`config.mk`:
```
export PLATFORM = asap7
export DESIGN_NAME = tinyalu_cmd_driver
export DESIGN_NICKNAME = d
export VERILOG_FILES = /design/src/rtl/tinyalu_cmd_driver.sv
export SDC_FILE = /design/constraint.sdc
export NUM_CORES = 1
export LEC_CHECK = 0
export ABC_AREA = 1
export ABC_CLOCK_PERIOD_IN_PS = 730
export BUFFER_PORTS_ARGS = -buffer_cell BUFx2_ASAP7_75t_R
export CORE_MARGIN = 1
export CORE_UTILIZATION = 45
export CORNER = TC
export DETAILED_ROUTE_END_ITERATION = 8
export PLACE_DENSITY_LB_ADDON = 0.3
export SYNTH_ARGS = -nofsm -noshare
export SYNTH_HDL_FRONTEND = slang
export SYNTH_SLANG_ARGS = --single-unit
```
`constraint.sdc`:
```
# times in ps, capacitances in fF
create_clock -name clk -period 730 [get_ports clk]
set_input_delay 73 -clock clk [delete_from_list [all_inputs] [get_ports clk]]
set_output_delay 73 -clock clk [all_outputs]
set_load 1 [all_outputs]
```
`src/rtl/tinyalu_cmd_driver.sv`:
```
// Command driver for the TinyALU pin protocol: queues {A,B,op} commands in a small FIFO,
// runs each through start/done, and returns one in-order response per command.
module tinyalu_cmd_driver #(
  parameter int unsigned DEPTH   = 4,
  parameter int unsigned TIMEOUT = 64
) (
  input  logic        clk,
  input  logic        reset_n,
  input  logic        cmd_valid,
  output logic        cmd_ready,
  input  logic [7:0]  cmd_a,
  input  logic [7:0]  cmd_b,
  input  logic [2:0]  cmd_op,
  output logic [7:0]  alu_a,
  output logic [7:0]  alu_b,
  output logic [2:0]  alu_op,
  output logic        alu_start,
  input  logic        alu_done,
  input  logic [15:0] alu_result,
  output logic        rsp_valid,
  input  logic        rsp_ready,
  output logic [15:0] rsp_result,
  output logic [2:0]  rsp_op,
  output logic        rsp_err
);

  localparam int unsigned PW = (DEPTH > 1) ? $clog2(DEPTH) : 1;
  localparam int unsigned CW = $clog2(DEPTH + 1);
  localparam int unsigned TW = $clog2(TIMEOUT + 1);

  typedef struct packed {
    logic [7:0] a;
    logic [7:0] b;
    logic [2:0] op;
  } cmd_t;

  typedef enum logic [1:0] {
    IDLE = 2'd0,
    BUSY = 2'd1,
    RESP = 2'd2
  } state_t;

  cmd_t          mem [DEPTH];
  cmd_t          head_c;
  logic [PW-1:0] wr_ptr;
  logic [PW-1:0] rd_ptr;
  logic [CW-1:0] count;
  logic [CW-1:0] count_d;
  logic          push_c;
  logic          pop_c;
  logic          empty_c;
  logic          timeout_c;

  state_t        state_q;
  state_t        state_d;
  logic [TW-1:0] cnt_q;
  logic [TW-1:0] cnt_d;

  logic [7:0]    alu_a_d;
  logic [7:0]    alu_b_d;
  logic [2:0]    alu_op_d;
  logic          alu_start_d;
  logic          rsp_valid_d;
  logic [15:0]   rsp_result_d;
  logic [2:0]    rsp_op_d;
  logic          rsp_err_d;

  function automatic logic is_alu_op(input logic [2:0] op);
    return op inside {3'd1, 3'd2, 3'd3, 3'd4};
  endfunction

  assign push_c    = cmd_valid && cmd_ready;
  assign empty_c   = (count == '0);
  assign head_c    = mem[rd_ptr];
  assign timeout_c = (cnt_q == TW'(TIMEOUT - 1));

  // Command storage
  always_ff @(posedge clk) begin
    if (push_c) begin
      mem[wr_ptr] <= '{a: cmd_a, b: cmd_b, op: cmd_op};
    end
  end

  always_comb begin
    count_d = count;
    case ({push_c, pop_c})
      2'b10:   count_d = count + CW'(1);
      2'b01:   count_d = count - CW'(1);
      default: count_d = count;
    endcase
  end

  // FIFO pointers; cmd_ready is a registered !full
  always_ff @(posedge clk or negedge reset_n) begin
    if (!reset_n) begin
      wr_ptr    <= '0;
      rd_ptr    <= '0;
      count     <= '0;
      cmd_ready <= 1'b1;
    end else begin
      if (push_c) wr_ptr <= wr_ptr + PW'(1);
      if (pop_c)  rd_ptr <= rd_ptr + PW'(1);
      count     <= count_d;
      cmd_ready <= (count_d != CW'(DEPTH));
    end
  end

  always_ff @(posedge clk or negedge reset_n) begin
    if (!reset_n) begin
      state_q <= IDLE;
    end else begin
      state_q <= state_d;
    end
  end

  always_comb begin
    state_d = state_q;
    case (state_q)
      IDLE: begin
        if (!empty_c) state_d = is_alu_op(head_c.op) ? BUSY : RESP;
      end
      BUSY: begin
        if (alu_done || timeout_c) state_d = RESP;
      end
      RESP: begin
        if (rsp_ready) state_d = IDLE;
      end
      default: state_d = IDLE;
    endcase
  end

  // Next values of the registered pins; everything holds unless the current state changes it
  always_comb begin
    pop_c        = 1'b0;
    cnt_d        = cnt_q;
    alu_a_d      = alu_a;
    alu_b_d      = alu_b;
    alu_op_d     = alu_op;
    alu_start_d  = alu_start;
    rsp_valid_d  = rsp_valid;
    rsp_result_d = rsp_result;
    rsp_op_d     = rsp_op;
    rsp_err_d    = rsp_err;
    case (state_q)
      IDLE: begin
        if (!empty_c) begin
          pop_c = 1'b1;
          if (is_alu_op(head_c.op)) begin
            alu_a_d     = head_c.a;
            alu_b_d     = head_c.b;
            alu_op_d    = head_c.op;
            alu_start_d = 1'b1;
            cnt_d       = '0;
          end else begin
            // no_op and illegal ops answer directly without touching the ALU
            rsp_valid_d  = 1'b1;
            rsp_result_d = '0;
            rsp_op_d     = head_c.op;
            rsp_err_d    = (head_c.op != 3'd0);
          end
        end
      end
      BUSY: begin
        if (alu_done) begin
          alu_start_d  = 1'b0;
          rsp_valid_d  = 1'b1;
          rsp_result_d = alu_result;
          rsp_op_d     = alu_op;
          rsp_err_d    = 1'b0;
        end else if (timeout_c) begin
          alu_start_d  = 1'b0;
          rsp_valid_d  = 1'b1;
          rsp_result_d = '0;
          rsp_op_d     = alu_op;
          rsp_err_d    = 1'b1;
        end else begin
          cnt_d = cnt_q + TW'(1);
        end
      end
      RESP: begin
        if (rsp_ready) begin
          rsp_valid_d = 1'b0;
          cnt_d       = '0;
        end
      end
      default: ;
    endcase
  end

  always_ff @(posedge clk or negedge reset_n) begin
    if (!reset_n) begin
      cnt_q      <= '0;
      alu_a      <= '0;
      alu_b      <= '0;
      alu_op     <= '0;
      alu_start  <= 1'b0;
      rsp_valid  <= 1'b0;
      rsp_result <= '0;
      rsp_op     <= '0;
      rsp_err    <= 1'b0;
    end else begin
      cnt_q      <= cnt_d;
      alu_a      <= alu_a_d;
      alu_b      <= alu_b_d;
      alu_op     <= alu_op_d;
      alu_start  <= alu_start_d;
      rsp_valid  <= rsp_valid_d;
      rsp_result <= rsp_result_d;
      rsp_op     <= rsp_op_d;
      rsp_err    <= rsp_err_d;
    end
  end

endmodule

```
==> Word level (Yosys, flattened, before mapping) <==
Memory sizes are Yosys's and may differ from the RTL's.
Index checks and enable logic that the tools add are counted.
{ "totals": {"out_inout_bits": 42, "mem_count": 1, "input_bits": 40, "ram_bits": 76, "reg_bits": 58, "word_cells": 94} }
{ "classes": {"reduce_logical": 14, "addsub": 5, "eq_ne": 18, "bitwise_logic": 1, "n_mux": 41} }
{ "mem_list": {"columns": ["memory", "words", "width", "rd", "rd_ports_with_merged_regs", "wr", "line", "source"], "rows": [
  ["mem", 4, 19, 1, 0, 1, "43", "cmd_t mem [DEPTH];"]
]} }
{ "op_table": {"columns": ["op", "count"], "rows": [
  ["two-way mux 16 bit", 4],
  ["two-way mux 7 bit", 5],
  ["one-hot mux 16 bit (2 select lines)", 1],
  ["one-hot mux 7 bit (3 select lines)", 1],
  ["two-way mux 1 bit", 16],
  ["!= test 2 bit (second input constant)", 7],
  ["two-way mux 3 bit", 4],
  ["one-hot mux 3 bit (2 select lines)", 2],
  ["two-way mux 2 bit", 4],
  ["AND reduction 4 bit", 2],
  ["adder 7 x 1 -> 7 bit (second input constant)", 1],
  ["== test 7 x 6 -> 1 bit (second input constant)", 1],
  ["== test 3 x 2 -> 1 bit (second input constant)", 2],
  ["!= test 3 bit (second input constant)", 2],
  ["one-hot mux 2 bit (3 select lines)", 1],
  ["AND reduction 3 bit", 2],
  ["AND reduction 6 bit", 1],
  ["nonzero test 3 bit", 2],
  ["AND reduction 5 bit", 1],
  ["adder 2 x 1 -> 2 bit (second input constant)", 2],
  ["== test 2 x 1 -> 1 bit (second input constant)", 2],
  ["== test 2 bit (second input constant)", 2],
  ["one-hot mux 1 bit (2 select lines)", 2],
  ["nonzero test 4 bit", 1],
  ["other kinds (11)", 11]
]} }

==> Longest topological paths before layout <==
Gate-level depths: netlist of run 1.
{ "logic_depth": {"word_depth": 6, "mapped_depth": 12, "mapped_depth_nobuf": 10} }

==> Worst setup path before layout of run 1 <==
OpenSTA, ideal clock, no wires.
{ "synth_path": {"path_type": "register -> register", "from": "register cnt_q[0]", "to": "register rsp_op[0]", "period_less_slack_ps": 307.7, "n_path_buf": 1, "t_arrival_ps": 286.8, "required_time_ps": 709.1, "stages_incl_launch_ff": 10, "path_slack_ps": 422.3, "setup_time_ps": 20.9, "cell_sequence": "DFFASRHQNx1 NOR2x1 NAND3x1 NOR2x1 NAND3x1 AOI21x1 OAI21x1 BUFx6f NOR2x1 NOR2x1"} }
{ "synth_via": {"elab_chain_len": 3} }
{ "synth_rtl": {"columns": ["element", "line", "source"], "rows": [
  ["from (decl)", "56", "logic [TW-1:0] cnt_q;"],
  ["from (signal assigned)", "202", "cnt_q <= cnt_d;"],
  ["== test 7 x 6 -> 1 bit", "75", "assign timeout_c = (cnt_q == TW'(TIMEOUT - 1));"],
  ["!= test 3 bit (no source line)", null, null],
  ["AND reduction 4 bit (no source line)", null, null],
  ["to (signal assigned)", "209", "rsp_op <= rsp_op_d;"],
  ["to (decl)", "23", "output logic [2:0] rsp_op,"]
]} }
No other way between the ends.
A chain may end at the register's enable or synchronous reset.

==> Worst setup path in the final report of run 1 <==
{ "layout_path": {"from": "register state_q[1]", "to": "register cnt_q[4]"} }
{ "layout_via": {"elab_chain_len": 3, "word_cells_on_any_way": 11, "classes_between": "7 x eq/ne; 1 x mux; 3 x reduce/logical"} }
{ "layout_rtl": {"columns": ["element", "line", "source"], "rows": [
  ["from (decl)", "54", "state_t state_q;"],
  ["from (signal assigned)", "112", "state_q <= state_d;"],
  ["== test 2 x 1 -> 1 bit, or another cell as far along", "144", "case (state_q)"],
  ["!= test 2 bit (no source line) / nonzero test 3 bit (equally long branches)", null, null],
  ["AND reduction 6 bit (no source line)", null, null]
]} }
Several ways; a longest one is shown, not always the timed one.

==> run_results.csv, run 1 <==
group,metric,value,unit
timing,period_needed,436,ps
synth,yosys_warnings,1,
routing,drt-initial-drc-count,137,
setup_path,cp.arrival,498,ps
power,irDropWorstVdd,0.00403,V
synth,synthFlopType,"DFFHQNx1",
die,die_y,16.4,um
placement,portBuffers,81,
setup_path,end_kind,"flip-flop",
setup_path,worst_ep_required_time,792,ps
clocking,htree_num_levels,4,
timing,finalHoldViolations,0,
routing,drc,0,
timing,tightest_slew,191,ps
power,power_density,12500,nW/um2
clocking,cts.sink_count,134,
power,leakagePower,76.2,nW
die,initial_core_util,45.4,%
clocking,cts_resized,0,
routing,ant_nets,0,
placement,dpl.hpwl,1220,um
global_routing,grt_pass1_vias,5799,
setup_path,crit_path_start_kind,"flip-flop",
global_routing,overflow,0,
synth,post-synth-top-area-cell,"DFFHQNx1",
setup_path,path_class,"flip-flop to flip-flop",
synth,netlist_area,93.3,um2
synth,synth_top_area_share,23.8,%
timing,maxSlewViolCount,0,
clocking,cts_inserted_buffers,17,
layout,drive_gt1_share,20.6,%
global_routing,grt_use_m2,17.9,%
routing,post_drt_via_cell_ratio,6.59,
global_routing,grt_max_degree,47,
flow_run,drv_cap,0,
synth,yosysSeqAreaShare,47.3,%
synth,synthCells,676,
clocking,cts_root_buf,"BUFx4",
die,coreArea,206,um2
timing,finalCritPeriodShare,59.8,%
timing,fmax,2.29,GHz
global_routing,top_usage_layer,"M2",
synth,async_flop_share,43.3,%
global_routing,grtUsagem3,16.2,%
synth,synthTopCellsByCount,"AO21x1 (100), NOR2x1 (99), DFFHQNx1 (76)",
die,io_pins,82,
layout,fin_nets,840,
clocking,clock_latency,85,ps
timing,finClkSkew,5.81,ps
clocking,cts_buffer_depth,2,
synth,yosysUniqueCellTypes,29,
layout,syn2layout_area_growth,16.2,%
hold_path,worst_hold_path_type,"primary input to asynchronous set/reset pin",
layout,fin_util,52.7,%
clocking,postCtsSetupBuffers,0,
global_routing,globalRoutem4Util,2.55,%
outcome,status,"completed",
setup_path,critical_path.max_fanout,24,
synth,synth.area.top_cells,"DFFHQNx1 (24%), DFFASRHQNx1 (24%), AO21x1 (9.4%)",
synth,ys_seq_elements,134,
routing,first_pass_iters,4,
die,dieArea,269,um2
global_routing,track_usage,7.95,%
layout,fillers,1033,
timing,max_slew_margin,40.3,%
die,die_w,16.4,um
die,num_rows,53,
routing,wl_per_cell,1.87,um
clocking,clkTransAtPathRegs,16,ps
clocking,cts_tree,"built",
routing,wl,1720,um
synth,syn_area_per_cell,0.138,um2
placement,gp_congestion,0.542,
timing,rsz0062_at_grt,"no",
synth,synth.most_common_cell,"AO21x1",
layout,antennaDiodeCount,0,
timing,finalSetupViolations,0,
timing,tns,0,ps
routing,vias,6052,
global_routing,grt_pass1_wl,2750,um
==> power breakdown <==
| group | switching (mW) | internal, mW |
|---|---|---|
| clock network | 0.106 | 0.136 |
| logic | 0.361 | 0.281 |
| registers | 0.0755 | 0.392 |
| total | 0.543 | 0.809 |
==> registers in the layout (all words and copies together) (netlist names) <==
signal	cells
alu_op	3
alu_start	1
rd_ptr	2
alu_a	8
rsp_op	3
rsp_valid	1
rsp_err	1
cnt_q	7
rsp_result	16
wr_ptr	2
mem	76
alu_b	8
cmd_ready	1
state_q	2
count	3
==> worst max-delay path: stages (launching register included) <==
cell	delay (ps)
DFFASRHQNx1	91
INVx1	41
NOR2x1	83
INVx1	58
NOR2x1	58
INVx2	45
NAND3x1	18
NAND2x1	15
==> final cells by class <==
cell class,count,area [um2],share of cell area (%)
repair buffers,88,6.50,6.00
clock buffers,19,4.24,3.91
clock inverters,13,2.67,2.46
well taps,106,3.09,2.85
inverters,65,2.96,2.73
tie cells,58,2.54,2.34
multi-input cells,435,42.2,39.0
flip-flops and latches,134,44.1,40.7
==> cells by family (layout without fill, tap and decap cells) <==
| group | after synthesis | in the layout | share of synthesized area (%) |
|---|---|---|---|
| xor gates and xnor gates | 7 | 7 | 1.20 |
| other | 1 | 58 | 0.0469 |
| adders and majority gates | 1 | 1 | 0.219 |
| AOI/OAI and AO/OA | 185 | 185 | 19.8 |
| DFF | 134 | 134 | 47.3 |
| and+or+nand+nor | 242 | 242 | 24.1 |
| buffers and inverters | 106 | 185 | 7.35 |
==> metrics by stage <==
stage | cells | power (mW) | worst slack [ps] | hold slack, ps | instance area, um2
after global placement | 885 | 1.10 | 303 | 58.9 | 101
final | 918 | 1.35 | 294 | 6.11 | 108
after CTS | 918 | 1.36 | 291 | 5.34 | 108
after floorplan | 733 | 1.05 | 422 | 46.3 | 95.8
after detailed placement | 885 | 1.12 | 289 | 61.1 | 101
after global routing | 918 | 1.40 | 271 | 3.74 | 108
==> final timing paths <==
check	end	startpoint	slack (ps)	depth (start not counted)
max in group asynchronous	cmd_ready$_DFF_PN1_	reset_n	572	3
min in group clk	mem[3][12]$_DFFE_PP_	cmd_a[1]	13	2
worst max-delay path	cnt_q[4]$_DFFE_PN0P_	state_q[1]$_DFFE_PN0P_	294	7
worst min-delay path	alu_a[4]$_DFFE_PN0P_	reset_n	6	2
worst min register to register	cnt_q[6]$_DFFE_PN0P_	cnt_q[6]$_DFFE_PN0P_	60	1
worst max register to register	cnt_q[4]$_DFFE_PN0P_	state_q[1]$_DFFE_PN0P_	294	7
==> placed cells by master, fill, tap and decap left out, drive strengths merged <==
| master | count |
|---|---|
| AOI21 | 27 |
| OAI21 | 18 |
| AO21 | 119 |
| XOR2 | 6 |
| AND3 | 48 |
| NOR2 | 109 |
| FA | 1 |
| DFFASRHQN | 58 |
| CKINVDC | 6 |
| BUF | 107 |
| TIEHI | 58 |
| OR3 | 1 |
| OA21 | 2 |
| NAND2 | 71 |
| DFFHQN | 76 |
| XNOR2 | 1 |
| AO32 | 16 |
| NAND3 | 9 |
| OAI22 | 3 |
| INV | 72 |
| AND2 | 4 |
==> repair_timing <==
action / 4_1_cts / 5_1_grt
endpoints found under the setup margin: 0 / 0
endpoints found under the hold margin: 12 / 0
hold buffers: 1 / 0
==> layer usage <==
metal | share of wire (%) | wire [um]
M2 | 39 | 673
M3 | 49 | 846
M4 | 8.9 | 154
M5 | 2.7 | 47
M6 | 0 | 0
M7 | 0 | 0
Note: power is estimated with default switching activity, not from simulation.
==> inputs of run 2 (changes only) <==
--- a/config.mk
+++ b/config.mk
@@ -5,8 +5,8 @@
 export SDC_FILE = /design/constraint.sdc
 export NUM_CORES = 1
 export LEC_CHECK = 0
-export ABC_AREA = 1
-export ABC_CLOCK_PERIOD_IN_PS = 730
+export ABC_AREA = 0
+export ABC_CLOCK_PERIOD_IN_PS = 360
 export BUFFER_PORTS_ARGS = -buffer_cell BUFx2_ASAP7_75t_R
 export CORE_MARGIN = 1
 export CORE_UTILIZATION = 45
==> constraint.sdc (replaced) <==
# times in ps, capacitances in fF
create_clock -name clk -period 360 [get_ports clk]
set_input_delay 36 -clock clk [delete_from_list [all_inputs] [get_ports clk]]
set_output_delay 36 -clock clk [all_outputs]
set_load 1 [all_outputs]
==> run_results.csv, run 2 <==
group,metric,value,unit
outcome,status,"finished, violations left",
outcome,violations,"negative hold slack",
synth,ys_seq_elements,134,
setup_path,crit_path_start_kind,"flip-flop",
setup_path,cp.arrival,411,ps
timing,period_needed,348,ps
clocking,cts.sink_count,134,
setup_path,critical_path.max_fanout,22,
setup_path,end_kind,"flip-flop",
routing,ant_nets,0,
die,num_rows,52,
routing,first_pass_iters,4,
clocking,clkTransAtPathRegs,15,ps
flow_run,drv_cap,0,
synth,synthCells,662,
setup_path,path_class,"flip-flop to flip-flop",
clocking,hold_buffers,74,
synth,yosys_warnings,1,
die,dieArea,263,um2
routing,wl_per_cell,1.83,um
timing,fmax,2.87,GHz
timing,rsz0062_at_grt,"no",
layout,final_cell_mix,"BUFx2 (158), AO21x1 (102), DFFHQNx1 (76)",
global_routing,grt_pass1_wl,2990,um
die,coreArea,199,um2
clocking,cts_root_buf,"BUFx4",
placement,dpl_worst_slack,22.5,ps
layout,largest_register_ffs,76,
layout,final_common_cell,"BUFx2",
synth,async_flop_share,43.3,%
synth,syn_area_per_cell,0.137,um2
timing,setup_ws,11.5,ps
timing,finalSetupViolations,0,
die,die_y,16.2,um
layout,antennaDiodeCount,0,
placement,portBuffers,81,
synth,synth_top_area_share,24.4,%
timing,tns,0,ps
power,leakagePower,86.0,nW
power,total_power,2.80,mW
layout,largestRegisters,"mem (76), rsp_result (16)",
timing,max_slew_margin,37.6,%
timing,tightest_slew,200,ps
routing,post_drt_via_cell_ratio,6.50,
layout,syn2layout_area_growth,23.6,%
routing,vias,6447,
routing,drc,0,
die,die_w,16.2,um
global_routing,track_usage,8.70,%
timing,worst_hold_slack,-0.120,ps
routing,drt-initial-drc-count,143,
timing,finalCritPeriodShare,96.8,%
timing,maxSlewViolCount,0,
clocking,cts_inserted_buffers,17,
die,io_pins,82,
timing,finalHoldViolations,2,
clocking,cts_tree,"built",
global_routing,overflow,0,
synth,synth.most_common_cell,"AO21x1",
synth,synth.area.top_cells,"DFFHQNx1 (24%), DFFASRHQNx1 (24%), AO21x1 (9.8%)",
routing,wl,1810,um
synth,yosysUniqueCellTypes,33,
synth,synthTopCellsByCount,"AO21x1 (102), DFFHQNx1 (76), INVx1 (64)",
clocking,cts_resized,0,
clocking,cts_buffer_depth,2,
power,power_density,24900,nW/um2
timing,finClkSkew,5.07,ps
clocking,postCtsSetupBuffers,0,
global_routing,grt_pass1_vias,6220,
layout,largest_register,"mem",
layout,drive_gt1_share,39.8,%
synth,netlist_area,91.0,um2
global_routing,grt_max_degree,43,
clocking,htree_num_levels,4,
placement,dpl.hpwl,1210,um
layout,fin_nets,916,
die,initial_core_util,45.8,%
clocking,clock_latency,83,ps
power,irDropWorstVdd,0.00787,V
synth,yosysSeqAreaShare,48.5,%
synth,synthFlopType,"DFFHQNx1",
hold_path,worst_hold_path_type,"primary input to asynchronous set/reset pin",
placement,gp_congestion,0.538,
synth,post-synth-top-area-cell,"DFFHQNx1",
setup_path,worst_ep_required_time,422,ps
## run 2: cell types whose count changed after synthesis, sizes merged, moves of 9 or more
| cell | delta |
|---|---|
| NAND3 | -9 |
| OR2 | +19 |
| AO21 | -17 |
| AND2 | +32 |
| NAND2 | -33 |
| AND3 | -21 |
| OR3 | +10 |
| NOR2 | -46 |
| OA211 | +13 |
| OA21 | +43 |
| OAI21 | -13 |
## run 2: worst paths after layout
kind / endpoint / depth (start not counted) / slack [ps] / from
min in group clk: wr_ptr[1]$_DFFE_PN0P_ / 3 / 5 / cmd_valid
setup reg to reg: rsp_result[8]$_DFFE_PN0P_ / 7 / 12 / cnt_q[3]$_DFFE_PN0P_
setup / recovery: rsp_result[8]$_DFFE_PN0P_ / 7 / 12 / cnt_q[3]$_DFFE_PN0P_
max in group asynchronous: alu_b[6]$_DFFE_PN0P_ / 3 / 250 / reset_n
hold reg to reg: alu_start$_DFFE_PN0P_ / 1 / 56 / alu_start$_DFFE_PN0P_
hold / removal: alu_b[0]$_DFFE_PN0P_ / 2 / -0.1 / reset_n
## run 2: layout make-up
| class | count | area [um2] |
|---|---|---|
| clock buffers | 28 | 5.34 |
| clock inverters | 4 | 0.306 |
| fillers | 1028 | 86.1 |
| inverters | 65 | 2.86 |
| multi-input cells | 420 | 40.6 |
| flip-flops and latches | 134 | 44.1 |
| well taps | 104 | 3.03 |
| tie cells | 58 | 2.54 |
| repair buffers | 179 | 13.6 |
## run 2: kinds of logic (layout without fill, tap and decap cells)
| family | Yosys count | in the layout | synth area share, % |
|---|---|---|---|
| AO/OA/AOI/OAI | 207 | 207 | 23.0 |
| AND/OR/NAND/NOR | 203 | 203 | 19.8 |
| flip-flops | 134 | 134 | 48.5 |
| buffers and inverters | 107 | 276 | 6.83 |
| XOR/XNOR | 9 | 9 | 1.62 |
| adder cells (fa/ha/maj) | 1 | 1 | 0.224 |
| other | 1 | 58 | 0.0481 |
## run 2: worst max-delay path: stages (launching register included)
cell	delay [ps]
DFFASRHQNx1	70
OR5x1	44
NOR3x1	28
OR4x1	52
OA211x2	52
OAI21x1	13
BUFx6f	28
AO32x2	34
## run 2: power breakdown
group | switching [mW] | internal [mW] | leakage (nW)
clock network | 0.173 | 0.305 | 8.16
logic | 0.670 | 0.727 | 50.6
registers | 0.143 | 0.779 | 27.2
total | 0.986 | 1.81 | 86.0
## run 2: through the flow
stage	std cells	instance area (um2)	hold WS (ps)	util, %
6_report	992	112	-0.120	56.6
2_1_floorplan	719	93.6	9.33	-
5_1_grt	992	112	1.05	56.6
3_3_place_gp	886	101	56.7	51.1
4_1_cts	992	112	1.77	56.6
3_5_place_dp	886	101	57.1	51.1
## run 2: metal layers
metal | global-route usage (%) | up-vias | wire length [um] | part of all wire (%)
M1 | - | 2567 | - | -
M2 | 19.3 | 3492 | 683 | 38
M3 | 18.2 | 355 | 912 | 50
M4 | 2.73 | 33 | 182 | 10
M5 | 2.00 | 0 | 34 | 1.9
M6 | 0 | 0 | 0 | 0
M7 | 0 | - | 0 | 0
==> inputs of run 3 (changes only) <==
--- a/config.mk
+++ b/config.mk
@@ -6,13 +6,13 @@
 export NUM_CORES = 1
 export LEC_CHECK = 0
 export ABC_AREA = 0
-export ABC_CLOCK_PERIOD_IN_PS = 360
+export ABC_CLOCK_PERIOD_IN_PS = 370
 export BUFFER_PORTS_ARGS = -buffer_cell BUFx2_ASAP7_75t_R
-export CORE_MARGIN = 1
+export CORE_MARGIN = 2
 export CORE_UTILIZATION = 45
 export CORNER = TC
 export DETAILED_ROUTE_END_ITERATION = 8
-export PLACE_DENSITY_LB_ADDON = 0.3
+export PLACE_DENSITY = 0.66
 export SYNTH_ARGS = -nofsm -noshare
 export SYNTH_HDL_FRONTEND = slang
 export SYNTH_SLANG_ARGS = --single-unit
==> constraint.sdc (replaced) <==
# times in ps, capacitances in fF
create_clock -name clk -period 370 [get_ports clk]
set_input_delay 37 -clock clk [delete_from_list [all_inputs] [get_ports clk]]
set_output_delay 37 -clock clk [all_outputs]
set_load 1 [all_outputs]
==> run_results.csv, run 3 (same netlist as run 2, synthesis figures left out) <==
group,metric,value,unit
outcome,status,"completed",
power,leakagePower,87.9,nW
routing,ant_nets,0,
timing,finalHoldViolations,0,
clocking,clock_latency,84,ps
global_routing,overflow,0,
layout,syn2layout_area_growth,24.8,%
layout,seqCellArea,44.1,um2
layout,final_common_cell,"BUFx2",
clocking,cts_resized,0,
routing,wl_m3,938,um
routing,wl_m4,136,um
die,dieArea,332,um2
layout,final_cell_mix,"BUFx2 (163), AO21x1 (102), DFFHQNx1 (76)",
power,irDropWorstVdd,0.00811,V
clocking,clkTransAtPathRegs,16,ps
clocking,cts_buffer_depth,2,
setup_path,path_delay_family,"compound AO/OA/AOI/OAI gates",
routing,vias,6429,
timing,finClkSkew,5.89,ps
global_routing,grt_max_degree,42,
clocking,cts_root_buf,"BUFx4",
routing,first_pass_iters,3,
die,initial_core_util,45.8,%
layout,largest_register_ffs,76,
setup_path,crit_chain,"BUFx3 -> NAND2x1 -> OA211x2 -> OR4x2 -> XNOR2x1 -> OAI21x1 -> BUFx6f -> AO32x2",
clocking,htree_num_levels,4,
timing,finalCritPeriodShare,96.1,%
global_routing,grt_pass1_wl,2970,um
setup_path,worst_ep_required_time,433,ps
timing,period_needed,356,ps
timing,finalSetupViolations,0,
layout,antennaDiodeCount,0,
layout,largestRegisters,"mem (76), rsp_result (16)",
timing,max_slew_margin,55.7,%
setup_path,cpPeakStageDelay,83,ps
die,die_w,18.2,um
clocking,cts_tree,"built",
power,power_density,24300,nW/um2
die,coreArea,199,um2
setup_path,cp.arrival,418,ps
routing,drc,0,
clocking,cts.sink_count,134,
setup_path,path_class,"flip-flop to flip-flop",
routing,wl,1840,um
routing,post_drt_via_cell_ratio,6.45,
clocking,cts_inserted_buffers,17,
setup_path,end_kind,"flip-flop",
timing,fmax,2.81,GHz
layout,multiInputGateArea,40.6,um2
layout,largest_register,"mem",
die,die_y,18.2,um
timing,rsz0062_at_grt,"no",
global_routing,grt_pass1_vias,6131,
timing,tightest_slew,142,ps
routing,wl_per_cell,1.84,um
die,num_rows,52,
routing,routedLengthm2,711,um
global_routing,track_usage,6.85,%
hold_path,worst_hold_path_type,"primary input to flip-flop",
setup_path,crit_buf_inv,2,
timing,tns,0,ps
power,total_power,2.76,mW
placement,dpl.hpwl,1290,um
die,io_pins,82,
setup_path,critical_path.max_fanout,22,
routing,drt-initial-drc-count,127,
layout,drive_gt1_share,40.0,%
placement,portBuffers,81,
layout,fin_nets,921,
layout,fillers,1054,
placement,gp_congestion,0.557,
setup_path,crit_path_start_kind,"flip-flop",
setup_path,critPathSlowestCell,"DFFASRHQNx1",
timing,maxSlewViolCount,0,
flow_run,drv_cap,0,
run 3: cell count changes in the layout (fill, tap and decap cells not counted):
cell and change:
NOR2x1 +1, INVx3 +1, BUFx3 -6, BUFx6f +4, BUFx24 +3, BUFx2 +5, NOR2x2 -1, BUFx10 -2
BUFx8 -4, INVx5 +3, BUFx4f +2, INVx4 -1
run 3: final cells by class:
type / count / share of cell area, %
clock buffer: 25 / 4.84
multi-input combinational: 420 / 35.7
tie: 58 / 2.23
inverter: 65 / 2.52
clock inverter: 7 / 0.526
sequential: 134 / 38.9
tap: 104 / 2.67
timing repair buffer: 184 / 12.6
run 3: metal layers:
metal	global-route usage (%)	vias up	part of all wire, %
M1	-	2577	-
M2	14.8	3530	39
M3	14.7	266	51
M4	1.94	56	7.4
M5	1.91	0	2.8
M6	0	0	0
M7	0	-	0
run 3: metrics by stage:
stage          hold WS, ps  std cells  setup slack (ps)  util, %  instance area [um2]
3_3_place_gp          51.6        883              19.4     51.1                  101
2_1_floorplan         10.3        719              1.93        -                 93.5
4_1_cts               1.29        993              11.0     57.0                  113
5_1_grt               6.66        997              8.27     57.2                  114
6_report              8.37        997              14.3     57.2                  114
3_5_place_dp          50.7        883              12.8     51.1                  101
run 3: worst paths after layout:
kind,from,endpoint,slack (ps),cells past startpoint
setup / recovery,rd_ptr[0]$_DFFE_PN0P_,rsp_result[13]$_DFFE_PN0P_,14,8
hold / removal,alu_done,rsp_result[15]$_DFFE_PN0P_,8,2
setup reg to reg,rd_ptr[0]$_DFFE_PN0P_,rsp_result[13]$_DFFE_PN0P_,14,8
hold reg to reg,alu_start$_DFFE_PN0P_,alu_start$_DFFE_PN0P_,58,1
max in group asynchronous,reset_n,cmd_ready$_DFF_PN1_,292,5
min in group asynchronous,reset_n,alu_op[2]$_DFFE_PN0P_,16,5
run 3: power by group:
part	internal (mW)	switching [mW]	total (mW)
logic	0.711	0.652	1.36
registers	0.757	0.139	0.897
clock network	0.320	0.179	0.499
total	1.79	0.971	2.76
run 3: timing repair:
item,4_1_cts,5_1_grt
setup buffers,0,2
hold endpoints to repair,109,3
setup endpoints to repair,0,11
hold buffers,78,2
